<file path="src/rtl/matriz_pkg.sv">
// Shared constants, state encoding and row-decode helper for the LED matrix row scanner.
// The APAGA state exists only when VARREDURA_MATRIZ_BLANKING_EN is defined.
package matriz_pkg;

  localparam int NUM_LINHAS  = 7;
  localparam int NUM_COLUNAS = 5;
  localparam int CONTADOR_W  = 3;

  localparam logic [CONTADOR_W-1:0] ULTIMA_LINHA = CONTADOR_W'(NUM_LINHAS - 1);

`ifdef VARREDURA_MATRIZ_BLANKING_EN
  typedef enum logic [1:0] {
    OCIOSO = 2'd0,
    EXIBE  = 2'd1,
    APAGA  = 2'd2
  } estado_t;
`else
  typedef enum logic [1:0] {
    OCIOSO = 2'd0,
    EXIBE  = 2'd1
  } estado_t;
`endif

  // Row index to active-high one-hot row enable.
  function automatic logic [NUM_LINHAS-1:0] linha_onehot(input logic [CONTADOR_W-1:0] idx);
    logic [NUM_LINHAS-1:0] base;
    base = {{(NUM_LINHAS-1){1'b0}}, 1'b1};
    return base << idx;
  endfunction

  function automatic logic [CONTADOR_W-1:0] proxima_linha(input logic [CONTADOR_W-1:0] idx);
    return (idx == ULTIMA_LINHA) ? '0 : idx + CONTADOR_W'(1);
  endfunction

endpackage

</file>
<file path="src/rtl/varredura_matriz_divisor_tick.sv">
// Row-period prescaler: counts 0..DIV-1 and emits a one-cycle tick on the last count.
// clear holds the count at zero so each row starts from a fresh period.
module divisor_tick #(
  parameter int DIV = 4
) (
  input  logic clock,
  input  logic reset,
  input  logic clear,
  output logic tick
);

  logic [7:0] contagem;

  assign tick = !clear && (contagem == 8'(DIV - 1));

  always_ff @(posedge clock) begin
    if (reset || clear || tick) begin
      contagem <= '0;
    end else begin
      contagem <= contagem + 8'd1;
    end
  end

endmodule

</file>
<file path="src/rtl/varredura_matriz.sv">
// Row-multiplexed scanner for a 7x5 LED matrix; one row lit at a time for DIV cycles.
// Optional one-cycle blanking between rows: define VARREDURA_MATRIZ_BLANKING_EN.
module varredura_matriz
  import matriz_pkg::*;
#(
  parameter int DIV = 4
) (
  input  logic                   clock,
  input  logic                   reset,
  input  logic                   enable,
  input  logic [1:0]             quadro_sel,
  input  logic [NUM_COLUNAS-1:0] colunas_in,
  output logic [CONTADOR_W-1:0]  contador,
  output logic [1:0]             quadro_ativo,
  output logic [NUM_LINHAS-1:0]  linhas,
  output logic [NUM_COLUNAS-1:0] colunas_out,
  output logic                   fim_quadro
);

  estado_t estado;
  logic    tick;
  logic    limpa_prescaler;

  assign limpa_prescaler = (estado != EXIBE);

  divisor_tick #(
    .DIV(DIV)
  ) u_divisor (
    .clock(clock),
    .reset(reset),
    .clear(limpa_prescaler),
    .tick (tick)
  );

  // contador always names the next row to load, so contador==0 while EXIBE means row 6 is lit.
  // The frame select is latched only when row 6 is loaded, keeping each frame self-consistent.
  always_ff @(posedge clock) begin
    if (reset) begin
      estado       <= OCIOSO;
      contador     <= '0;
      linhas       <= '0;
      colunas_out  <= '0;
      fim_quadro   <= 1'b0;
      quadro_ativo <= '0;
    end else if (!enable) begin
      if (estado == OCIOSO) begin
        quadro_ativo <= quadro_sel;
      end
      estado      <= OCIOSO;
      contador    <= '0;
      linhas      <= '0;
      colunas_out <= '0;
      fim_quadro  <= 1'b0;
    end else begin
      fim_quadro <= 1'b0;
      case (estado)
        OCIOSO: begin
          estado      <= EXIBE;
          linhas      <= linha_onehot('0);
          colunas_out <= colunas_in;
          contador    <= CONTADOR_W'(1);
        end
        EXIBE: begin
          if (tick) begin
            fim_quadro <= (contador == '0);
`ifdef VARREDURA_MATRIZ_BLANKING_EN
            estado      <= APAGA;
            linhas      <= '0;
            colunas_out <= '0;
`else
            linhas      <= linha_onehot(contador);
            colunas_out <= colunas_in;
            contador    <= proxima_linha(contador);
            if (contador == ULTIMA_LINHA) begin
              quadro_ativo <= quadro_sel;
            end
`endif
          end
        end
`ifdef VARREDURA_MATRIZ_BLANKING_EN
        APAGA: begin
          estado      <= EXIBE;
          linhas      <= linha_onehot(contador);
          colunas_out <= colunas_in;
          contador    <= proxima_linha(contador);
          if (contador == ULTIMA_LINHA) begin
            quadro_ativo <= quadro_sel;
          end
        end
`endif
        default: begin
          estado      <= OCIOSO;
          contador    <= '0;
          linhas      <= '0;
          colunas_out <= '0;
        end
      endcase
    end
  end

endmodule
</file>
<file path="config.mk">
export PLATFORM = asap7
export DESIGN_NAME = varredura_matriz
export DESIGN_NICKNAME = d
export VERILOG_FILES = /design/src/rtl/matriz_pkg.sv /design/src/rtl/varredura_matriz_divisor_tick.sv /design/src/rtl/varredura_matriz.sv
export SDC_FILE = /design/constraint.sdc
export NUM_CORES = 1
export LEC_CHECK = 0
export BUFFER_PORTS_ARGS = -buffer_cell BUFx4_ASAP7_75t_R
export CORE_MARGIN = 1
export CORE_UTILIZATION = 48
export CORNER = TC
export DETAILED_ROUTE_END_ITERATION = 8
export MAX_ROUTING_LAYER = M5
export PLACE_DENSITY = 0.72
export SETUP_SLACK_MARGIN = 5.0
export SYNTH_ARGS = -nofsm -noshare
export SYNTH_HDL_FRONTEND = slang
export SYNTH_SLANG_ARGS = --single-unit
</file>
<file path="constraint.sdc">
# times in ps, capacitances in fF
create_clock -name clock -period 695 [get_ports clock]
set_input_delay 34.75 -clock clock [delete_from_list [all_inputs] [get_ports clock]]
set_output_delay 34.75 -clock clock [all_outputs]
set_load 5 [all_outputs]
</file>
==> flow_summary.yaml, run 1 <==
timing:
  whs_ps: 15.21
  fin_skew_ps: 4.210
  finalSetupViolations: 0
  slew_headroom_pct: 52.21
  fin_crit_sh_pct: 43.22
  min_period_ps: 300.4
  rsz0062_at_grt: "no"
  slew_violations: 0
  hold_viol: 0
  fin_tns_setup_ps: 0
  max_clock_freq_ghz: 3.329
  tightest_slew_ps: 152.9
global_routing:
  first_global_vias: 1148
  grt_start_max_net_pins: 19
  grt.overflow.total: 0
  grt_usage_pct: 7.542
  grt_pass1_wl_um: 506
worst_setup_path:
  cp.required_ps: 736
  arrival_ps: 341
  startpoint_type: "flip-flop"
  critPathCaptureType: "flip-flop"
  crit_type: "reg2reg"
  reg2reg_depth: 4
  critPathMaxFanout: 18
clock_network:
  cts_buffers: 3
  cts_buffer_depth: 2
  cts_resized: 0
  cts_root_buf: "BUFx2"
  cts_tree: "done"
  insertion_delay_ps: 51
  htree_levels: 1
  clk_pin_slew_ps: 45
  cts_setup_buffers: 0
  clkSinkCount: 27
  cts_hold_buf: 0
power_and_ir_drop:
  pwr_density_cell_nw_per_um2: 3734
  leakage_nw: 20.41
  vdd_drop_max_v: 0.001197
  power_mw: 0.08100
route:
  dr_wl_m4_um: 21
  wl_per_cell_um: 1.418
  m2_length_um: 123
  dr.pass1.iters: 2
  drc: 0
  wirelength_um: 285
  ant_nets: 0
  vias_per_cell: 5.652
  drt_iter0_markers: 18
  wl_m3_um: 129
  vias: 1136
place:
  port_buffers: 27
  placed_cell_area_um2: 21.27
  gp_congestion: 0.5542
  hpwlAfterDp_um: 215.6
cells_and_area:
  fin_area_um2: 21.70
  antenna-diode-count: 0
  layout_common_cells: "27 x DFFHQNx1, 27 x BUFx4, 19 x INVx1"
  drive_gt1_share_pct: 45.86
  post-route-util_pct: 59.86
  final_nets: 168
  area_growth_pct: 19.33
yosys:
  syn_area_um2: 18.18
  yosysUniqueCellTypes: 28
  yosys_warnings: 1
  yosysSeqAreaShare_pct: 43.30
  synth_fp_nets: 144
  ys_ff_latch: 27
  ys.flop_type: "DFFHQNx1"
  async_reset_ff_share_pct: 0
  avgSynthCellArea_um2: 0.1357
  synthCells: 134
floorplanning:
  io_pins: 28
  core_area_um2: 36.25
  dieArea_um2: 66.49
  fp.dieW_um: 8.154
  die-height_um: 8.154
  initial_core_util_pct: 50.16
  row_count: 22
hold_path:
  hold_class: "in2reg"
  whs_path_depth: 2
flow_run:
  drv_cap: 0
run_status:
  outcome: "finished clean"
synth_stat cells, types with 2 or more instances:
master	instances	area [um^2]
AND4x2	3	0.3499
AND4x1	3	0.3062
NAND2x1	5	0.4374
OA21x2	8	0.8165
BUFx3	2	0.1750
BUFx6f	2	0.2916
OA211x2	8	0.9331
OR2x2	7	0.6124
NOR2x1	12	1.050
AOI21x1	2	0.2333
DFFHQNx1	27	7.873
INVx1	19	0.8311
BUFx2	3	0.2187
AND2x2	5	0.4374
AND3x1	11	0.9623
OR3x1	2	0.1750
XOR2x2	2	0.3208
INVx2	2	0.1166
OA31x2	2	0.4374
per-layer routing:
layer  part of all wire, %  vias to the layer above  GRT usage, %
M7                       0                        -             -
M6                       0                        0             -
M5                     3.9                        0         2.534
M4                     7.4                       16         1.796
M3                      45                       55         10.46
M2                      43                      572         13.69
M1                       -                      493             -
metrics by stage:
stage | setup slack (ps) | instances
6_report | 394.6 | 201
4_1_cts | 393.4 | 201
2_1_floorplan | 462.7 | 134
5_1_grt | 385.6 | 201
3_5_place_dp | 397.2 | 197
3_3_place_gp | 402.3 | 197
cell type report:
cell class / instances / area, um^2
timing repair buffer: 27 / 2.756
inverter: 21 / 0.9477
multi-input combinational: 78 / 8.413
fill: 203 / 14.55
sequential: 27 / 7.873
clock buffer: 4 / 0.4228
tap: 44 / 1.283
cell families after synthesis:
group	count (synthesis)	share of synthesized area (%)
AND/OR/NAND/NOR	51	26.78
buffers and inverters	29	10.43
flip-flops	27	43.30
AO/OA/AOI/OAI	25	17.72
XOR/XNOR	2	1.764
worst max-delay path: stages (launching register included):
cell	delay (ps)
DFFHQNx1	72
AND4x1	43
AND3x1	90
AO221x2	57
OA211x2	27
state kept, by name, indices dropped and copies added (netlist names):
register            cells
quadro_ativo            2
u_divisor.contagem      8
estado                  1
contador                3
fim_quadro              1
colunas_out             5
linhas                  7
report_power, final:
| part | switching [mW] | total (mW) | internal [mW] |
|---|---|---|---|
| Clock | 0.0137 | 0.0242 | 0.0105 |
| Combinational | 0.00440 | 0.00916 | 0.00475 |
| Sequential | 0.00104 | 0.0476 | 0.0466 |
| Total | 0.0191 | 0.0810 | 0.0618 |
final timing paths:
check,from,to,slack (ps)
setup reg to reg,u_divisor.contagem[2]$_SDFF_PP0_,quadro_ativo[1]$_SDFFE_PP0P_,395
setup / recovery,u_divisor.contagem[2]$_SDFF_PP0_,quadro_ativo[1]$_SDFFE_PP0P_,395
hold / removal,quadro_sel[0],quadro_ativo[0]$_SDFFE_PP0P_,15
hold reg to reg,u_divisor.contagem[4]$_SDFF_PP0_,u_divisor.contagem[4]$_SDFF_PP0_,69
(Power assumes the default switching activity.)
==> inputs of run 2 (changes only) <==
--- a/config.mk
+++ b/config.mk
@@ -11,7 +11,7 @@
 export CORNER = TC
 export DETAILED_ROUTE_END_ITERATION = 8
 export MAX_ROUTING_LAYER = M5
-export PLACE_DENSITY = 0.72
+export PLACE_DENSITY = 0.75
 export SETUP_SLACK_MARGIN = 5.0
 export SYNTH_ARGS = -nofsm -noshare
 export SYNTH_HDL_FRONTEND = slang
==> constraint.sdc (replaced) <==
# times in ps, capacitances in fF
create_clock -name clock -period 260 [get_ports clock]
set_input_delay 13 -clock clock [delete_from_list [all_inputs] [get_ports clock]]
set_output_delay 13 -clock clock [all_outputs]
set_load 5 [all_outputs]
==> flow_summary.yaml, run 2 (same netlist as run 1, synthesis figures left out) <==
run_status:
  outcome: "finished clean"
timing:
  slew_headroom_pct: 81.77
  finalSetupViolations: 0
  min_period_ps: 245.6
  setup_slack_ps: 14.36
  hold_viol: 0
  fin_skew_ps: 5.050
  rsz0062_at_grt: "no"
  fin_crit_sh_pct: 94.48
  fin_tns_setup_ps: 0
  max_clock_freq_ghz: 4.071
  slew_violations: 0
  tightest_slew_ps: 58.33
cells_and_area:
  final_nets: 184
  antenna-diode-count: 0
  largest_register: "u_divisor.contagem"
  top_regs: "u_divisor.contagem: 8 flops, linhas: 7 flops, colunas_out: 5 flops"
  area_growth_pct: 26.63
  largest_reg_flops: 8
  layout_common_cells: "27 x DFFHQNx1, 27 x BUFx4, 19 x INVx1"
  final_cells: 217
  drive_gt1_share_pct: 50.87
  fin_area_um2: 23.02
floorplanning:
  fp.dieW_um: 8.154
  core_area_um2: 36.25
  io_pins: 28
  dieArea_um2: 66.49
  initial_core_util_pct: 50.16
  die-height_um: 8.154
  row_count: 22
worst_setup_path:
  critPathCaptureType: "flip-flop"
  critPathMaxFanout: 18
  path_cells: "AND4x1 -> AND3x1 -> BUFx6f -> AND4x2 -> OA31x2"
  crit_type: "reg2reg"
  arrival_ps: 286
  startpoint_type: "flip-flop"
  slowest_stage: "DFFHQNx1"
  critPathMaxStageDelay_ps: 69
  cp.required_ps: 301
power_and_ir_drop:
  vdd_drop_max_v: 0.002908
  leakage_nw: 22.54
  power_frac_clock_pct: 29.4
  power_mw: 0.2194
  combPwrFrac_pct: 12.9
  internal_power_mw: 0.1676
  switching_power_mw: 0.05177
  p_seq_share_pct: 57.6
  switching_share_pct: 23.60
  pwr_density_cell_nw_per_um2: 9530
clock_network:
  htree_levels: 1
  cts_buffer_depth: 2
  clkSinkCount: 27
  insertion_delay_ps: 51
  cts_buffers: 3
  clk_pin_slew_ps: 45
  cts_tree: "done"
  cts_root_buf: "BUFx2"
global_routing:
  grt_usage_pct: 7.909
  grt_start_max_net_pins: 19
  grt.overflow.total: 0
  first_global_vias: 1225
  grt_pass1_wl_um: 528
route:
  drt_iter0_markers: 56
  dr_wl_m4_um: 21
  dr.pass1.iters: 2
  wirelength_um: 300
  ant_nets: 0
  wl_per_cell_um: 1.382
  wl_m3_um: 147
  m2_length_um: 124
  vias_per_cell: 5.770
  vias: 1252
  drc: 0
place:
  placed_cell_area_um2: 21.77
  dp_cells: 202
  hpwlAfterDp_um: 223.6
  gp_congestion: 0.5652
  pre_cts_ws_ps: 13.88
  port_buffers: 27
hold_path:
  hold_class: "in2reg"
flow_run:
  drv_cap: 0
==> run 2: cell types whose count changed in the layout (fill, tap and decap cells not counted) <==
cell	before	now
BUFx2	3	12
BUFx6f	0	1
BUFx3	0	6
==> run 2: path summary, 6_finish.rpt <==
path,cells after the start,endpoint,start,slack [ps]
min,3,quadro_ativo[1]$_SDFFE_PP0P_,quadro_sel[1],10
min reg2reg,2,u_divisor.contagem[4]$_SDFF_PP0_,u_divisor.contagem[4]$_SDFF_PP0_,69
max,5,linhas[0]$_SDFFE_PP0P_,u_divisor.contagem[3]$_SDFF_PP0_,14
max reg2reg,5,linhas[0]$_SDFFE_PP0P_,u_divisor.contagem[3]$_SDFF_PP0_,14
==> run 2: area by class of cell <==
type / instances / area (um^2)
timing repair buffer: 43 / 4.082
inverter: 21 / 0.9477
multi-input combinational: 78 / 8.413
clock buffer: 4 / 0.4228
sequential: 27 / 7.873
fill: 181 / 13.22
tap: 44 / 1.283
==> run 2: metrics by stage <==
step | hold WS [ps] | util (%)
2_1_floorplan | 30.42 | -
3_3_place_gp | 56.28 | 60.06
3_5_place_dp | 56.36 | 60.06
4_1_cts | 8.837 | 63.03
5_1_grt | 6.465 | 63.52
6_report | 10.12 | 63.52
==> run 2: per-layer routing <==
metal  vias up  track usage [%]  share of wire, %
M1         525                -                 -
M2         655            14.45                41
M3          59            11.65                49
M4          13            1.610               7.0
M5           0            1.884               2.3
M6           0                -                 0
M7           -                -                 0
==> run 2: timing repair <==
| action | CTS | global route |
|---|---|---|
| resized for setup | 0 | 0 |
| setup buffers | 0 | 2 |
| endpoints found under the setup margin | 0 | 1 |
| endpoints found under the hold margin | 15 | 0 |
| hold buffers | 9 | 0 |
==> run 2: power groups by stage <==
stage               clock [mW]  combinational [mW]  sequential (mW)
floorplan                    0              0.0179            0.131
global placement             0              0.0260            0.132
detailed placement           0              0.0262            0.132
CTS                     0.0655              0.0286            0.126
global route            0.0690              0.0297            0.127
finish                  0.0646              0.0283            0.126
==> run 2: critical path: cells and delay by family (launching register included) <==
kind | cells | cell delay [ps]
AO/OA/AOI/OAI | 1 | 26
buffers and inverters | 1 | 27
flip-flops | 1 | 69
AND/OR/NAND/NOR | 3 | 110
==> inputs of run 3 (changes only) <==
--- a/config.mk
+++ b/config.mk
@@ -5,13 +5,14 @@
 export SDC_FILE = /design/constraint.sdc
 export NUM_CORES = 1
 export LEC_CHECK = 0
+export ABC_AREA = 1
 export BUFFER_PORTS_ARGS = -buffer_cell BUFx4_ASAP7_75t_R
 export CORE_MARGIN = 1
 export CORE_UTILIZATION = 48
 export CORNER = TC
 export DETAILED_ROUTE_END_ITERATION = 8
 export MAX_ROUTING_LAYER = M5
-export PLACE_DENSITY = 0.75
+export PLACE_DENSITY = 0.74
 export SETUP_SLACK_MARGIN = 5.0
 export SYNTH_ARGS = -nofsm -noshare
 export SYNTH_HDL_FRONTEND = slang
==> flow_summary.yaml, run 3 <==
yosys:
  syn_area_um2: 19.93
  synth_top_cell_by_area: "DFFHQNx1"
  synthCells: 155
  ys.flop_type: "DFFHQNx1"
  async_reset_ff_share_pct: 0
  yosys_warnings: 1
  synth_fp_nets: 165
  synth_adder_area_share_pct: 0
  synth_comb_area_leader: "simple AND/OR/NAND/NOR gates"
  ys_ff_latch: 27
  yosysUniqueCellTypes: 24
  ys_top_cells_by_area: "DFFHQNx1 40%, NOR2x1 9.7%, AOI211x1 7.9%, NAND2x1 7.9%, INVx1 6.4%"
  yosysTopAreaCellShare_pct: 39.50
  yosysSeqAreaShare_pct: 39.50
  synth-xor-area-share_pct: 1.609
  synth_compound_area_share_pct: 18.51
  synthMostInstantiatedCell: "INVx1"
  synthTopCellsByCount: "29 x INVx1, 27 x DFFHQNx1, 22 x NOR2x1, 18 x NAND2x1, 9 x AOI211x1"
  yosys.area_share.simple_pct: 30.72
  avgSynthCellArea_um2: 0.1286
cells_and_area:
  top_regs: "u_divisor.contagem: 8 flops, linhas: 7 flops, colunas_out: 5 flops"
  final_common_cell: "INVx1"
  layout_common_cells: "29 x INVx1, 27 x DFFHQNx1, 27 x BUFx4"
  fin_area_um2: 26.10
  final_nets: 216
  antenna-diode-count: 0
  largest_reg_flops: 8
  drive_gt1_share_pct: 31.71
  largest_register: "u_divisor.contagem"
  final_cells: 251
  area_growth_pct: 30.94
clock_network:
  cts_root_buf: "BUFx2"
  htree_levels: 1
  cts_tree: "done"
  clk_pin_slew_ps: 51
  insertion_delay_ps: 54
  cts_resized: 0
  cts_buffers: 3
  cts_buffer_depth: 2
  clkSinkCount: 27
global_routing:
  grt.overflow.total: 0
  grt_start_max_net_pins: 20
  grt_pass1_wl_um: 580
  grt_usage_pct: 8.291
  first_global_vias: 1377
worst_setup_path:
  path_cells: "NOR2x2 -> AND3x1 -> AOI21x1 -> BUFx3 -> NAND2x2 -> AOI21x1"
  reg2reg_setup_slack_ps: 13
  r2r_end: "u_divisor.contagem[7]$_SDFF_PP0_"
  crit_type: "reg2reg"
  critPathMaxFanout: 11
  cp.required_ps: 301
  path_delay_family: "simple AND/OR/NAND/NOR gates"
  startpoint_type: "flip-flop"
  critPathMaxStageDelay_ps: 79
  slowest_stage: "DFFHQNx1"
  critPathCaptureType: "flip-flop"
  arrival_ps: 288
  path_buf_inv: 1
  reg2reg_depth: 6
  r2r_start: "u_divisor.contagem[0]$_SDFF_PP0_"
  cpMostUsedCell: "AOI21x1"
flow_run:
  drv_cap: 0
hold_path:
  min_from: "enable"
  hold_class: "in2reg"
  holdPathEnd: "fim_quadro$_SDFF_PP0_"
  whs_path_depth: 4
route:
  vias_per_cell: 5.430
  dr.pass1.iters: 2
  wl_m3_um: 171
  wirelength_um: 332
  dr_wl_m4_um: 23
  drc: 0
  drt_iter0_markers: 8
  m2_length_um: 123
  ant_nets: 0
  vias: 1363
  wl_per_cell_um: 1.323
timing:
  fin_crit_sh_pct: 94.99
  slew_violations: 0
  hold_viol: 0
  rsz0062_at_grt: "no"
  fin_skew_ps: 5.986
  min_period_ps: 247.0
  max_clock_freq_ghz: 4.049
  fin_tns_setup_ps: 0
  finalSetupViolations: 0
  tightest_slew_ps: 112.3
  slew_headroom_pct: 64.91
floorplanning:
  die-height_um: 8.443
  core_area_um2: 39.57
  io_pins: 28
  fp.dieW_um: 8.443
  initial_core_util_pct: 50.37
  dieArea_um2: 71.28
  row_count: 23
place:
  placed_cell_area_um2: 24.12
  hpwlAfterDp_um: 262.5
  dp_cells: 229
  port_buffers: 27
  gp_congestion: 0.5549
power_and_ir_drop:
  pwr_density_cell_nw_per_um2: 9874
  leakage_nw: 22.84
  vdd_drop_max_v: 0.004255
  power_mw: 0.2577
run_status:
  outcome: "finished clean"
==> run 3: changes by cell type in the layout (fill, tap and decap cells not counted), moves of 6 or more <==
cell / previous run / this run
OR2x2: 7 / 1
AOI21x1: 2 / 8
INVx1: 19 / 29
NAND2x1: 5 / 18
OA21x2: 8 / 1
NOR2x1: 12 / 22
AOI211x1: 0 / 9
OA211x2: 8 / 0
BUFx2: 12 / 20
==> run 3: kinds of logic after synthesis <==
family / count (synthesis)
flip-flops: 27
AO/OA/AOI/OAI: 27
buffers and inverters: 36
XOR/XNOR: 2
AND/OR/NAND/NOR: 63
==> run 3: metal layers <==
layer	part of all wire [%]	global-route usage (%)	vias up
M6	0	-	0
M3	52	14.22	40
M1	-	-	588
M4	6.9	2.281	15
M5	4.2	1.890	0
M7	0	-	-
M2	37	12.25	720
==> run 3: layout make-up <==
type	count	area (um^2)
inverter	31	1.429
timing repair buffer	51	4.666
sequential	27	7.873
fill	210	13.47
tap	46	1.341
clock buffer	4	0.6561
multi-input combinational	92	10.13
==> run 3: worst reg2reg max path: cells and delay by family (launching register included) <==
| kind | cells | stage delay [ps] |
|---|---|---|
| buf+inv | 1 | 38 |
| simple gates | 3 | 83 |
| flops | 1 | 79 |
| compound gates | 2 | 37 |
==> run 3: stage by stage <==
step                setup WS [ps]  util [%]  hold WS, ps
floorplan                   32.86         -        14.31
global placement            22.18     60.94        38.77
detailed placement          16.62     60.94        39.31
CTS                         14.06     65.73       0.6200
global route                5.317     65.95        1.947
finish                      13.03     65.95       0.8602
==> run 3: worst max path at each step <==
| stage | to | slack [ps] | cells past startpoint | from |
|---|---|---|---|---|
| global route | u_divisor.contagem[7]$_SDFF_PP0_ | 5 | 6 | u_divisor.contagem[0]$_SDFF_PP0_ |
| CTS | u_divisor.contagem[7]$_SDFF_PP0_ | 14 | 6 | u_divisor.contagem[0]$_SDFF_PP0_ |
| detailed placement | u_divisor.contagem[7]$_SDFF_PP0_ | 17 | 6 | u_divisor.contagem[0]$_SDFF_PP0_ |
| finish | u_divisor.contagem[7]$_SDFF_PP0_ | 13 | 6 | u_divisor.contagem[0]$_SDFF_PP0_ |
| floorplan | contador[1]$_SDFFE_PP0P_ | 33 | 7 | u_divisor.contagem[0]$_SDFF_PP0_ |
| global placement | contador[1]$_SDFFE_PP0P_ | 22 | 7 | u_divisor.contagem[0]$_SDFF_PP0_ |
==> run 3: power by group <==
group          total, mW  switching (mW)  internal [mW]  leakage (nW)
sequential         0.128         0.00265          0.125          5.99
combinational     0.0395          0.0220         0.0175          15.9
clock             0.0902          0.0401         0.0501         0.921
==> run 3: timing repair <==
action / 4_1_cts / 5_1_grt
endpoints found under the hold margin: 9 / 0
setup buffers: 0 / 1
setup endpoints to repair: 0 / 2
hold buffers: 17 / 0
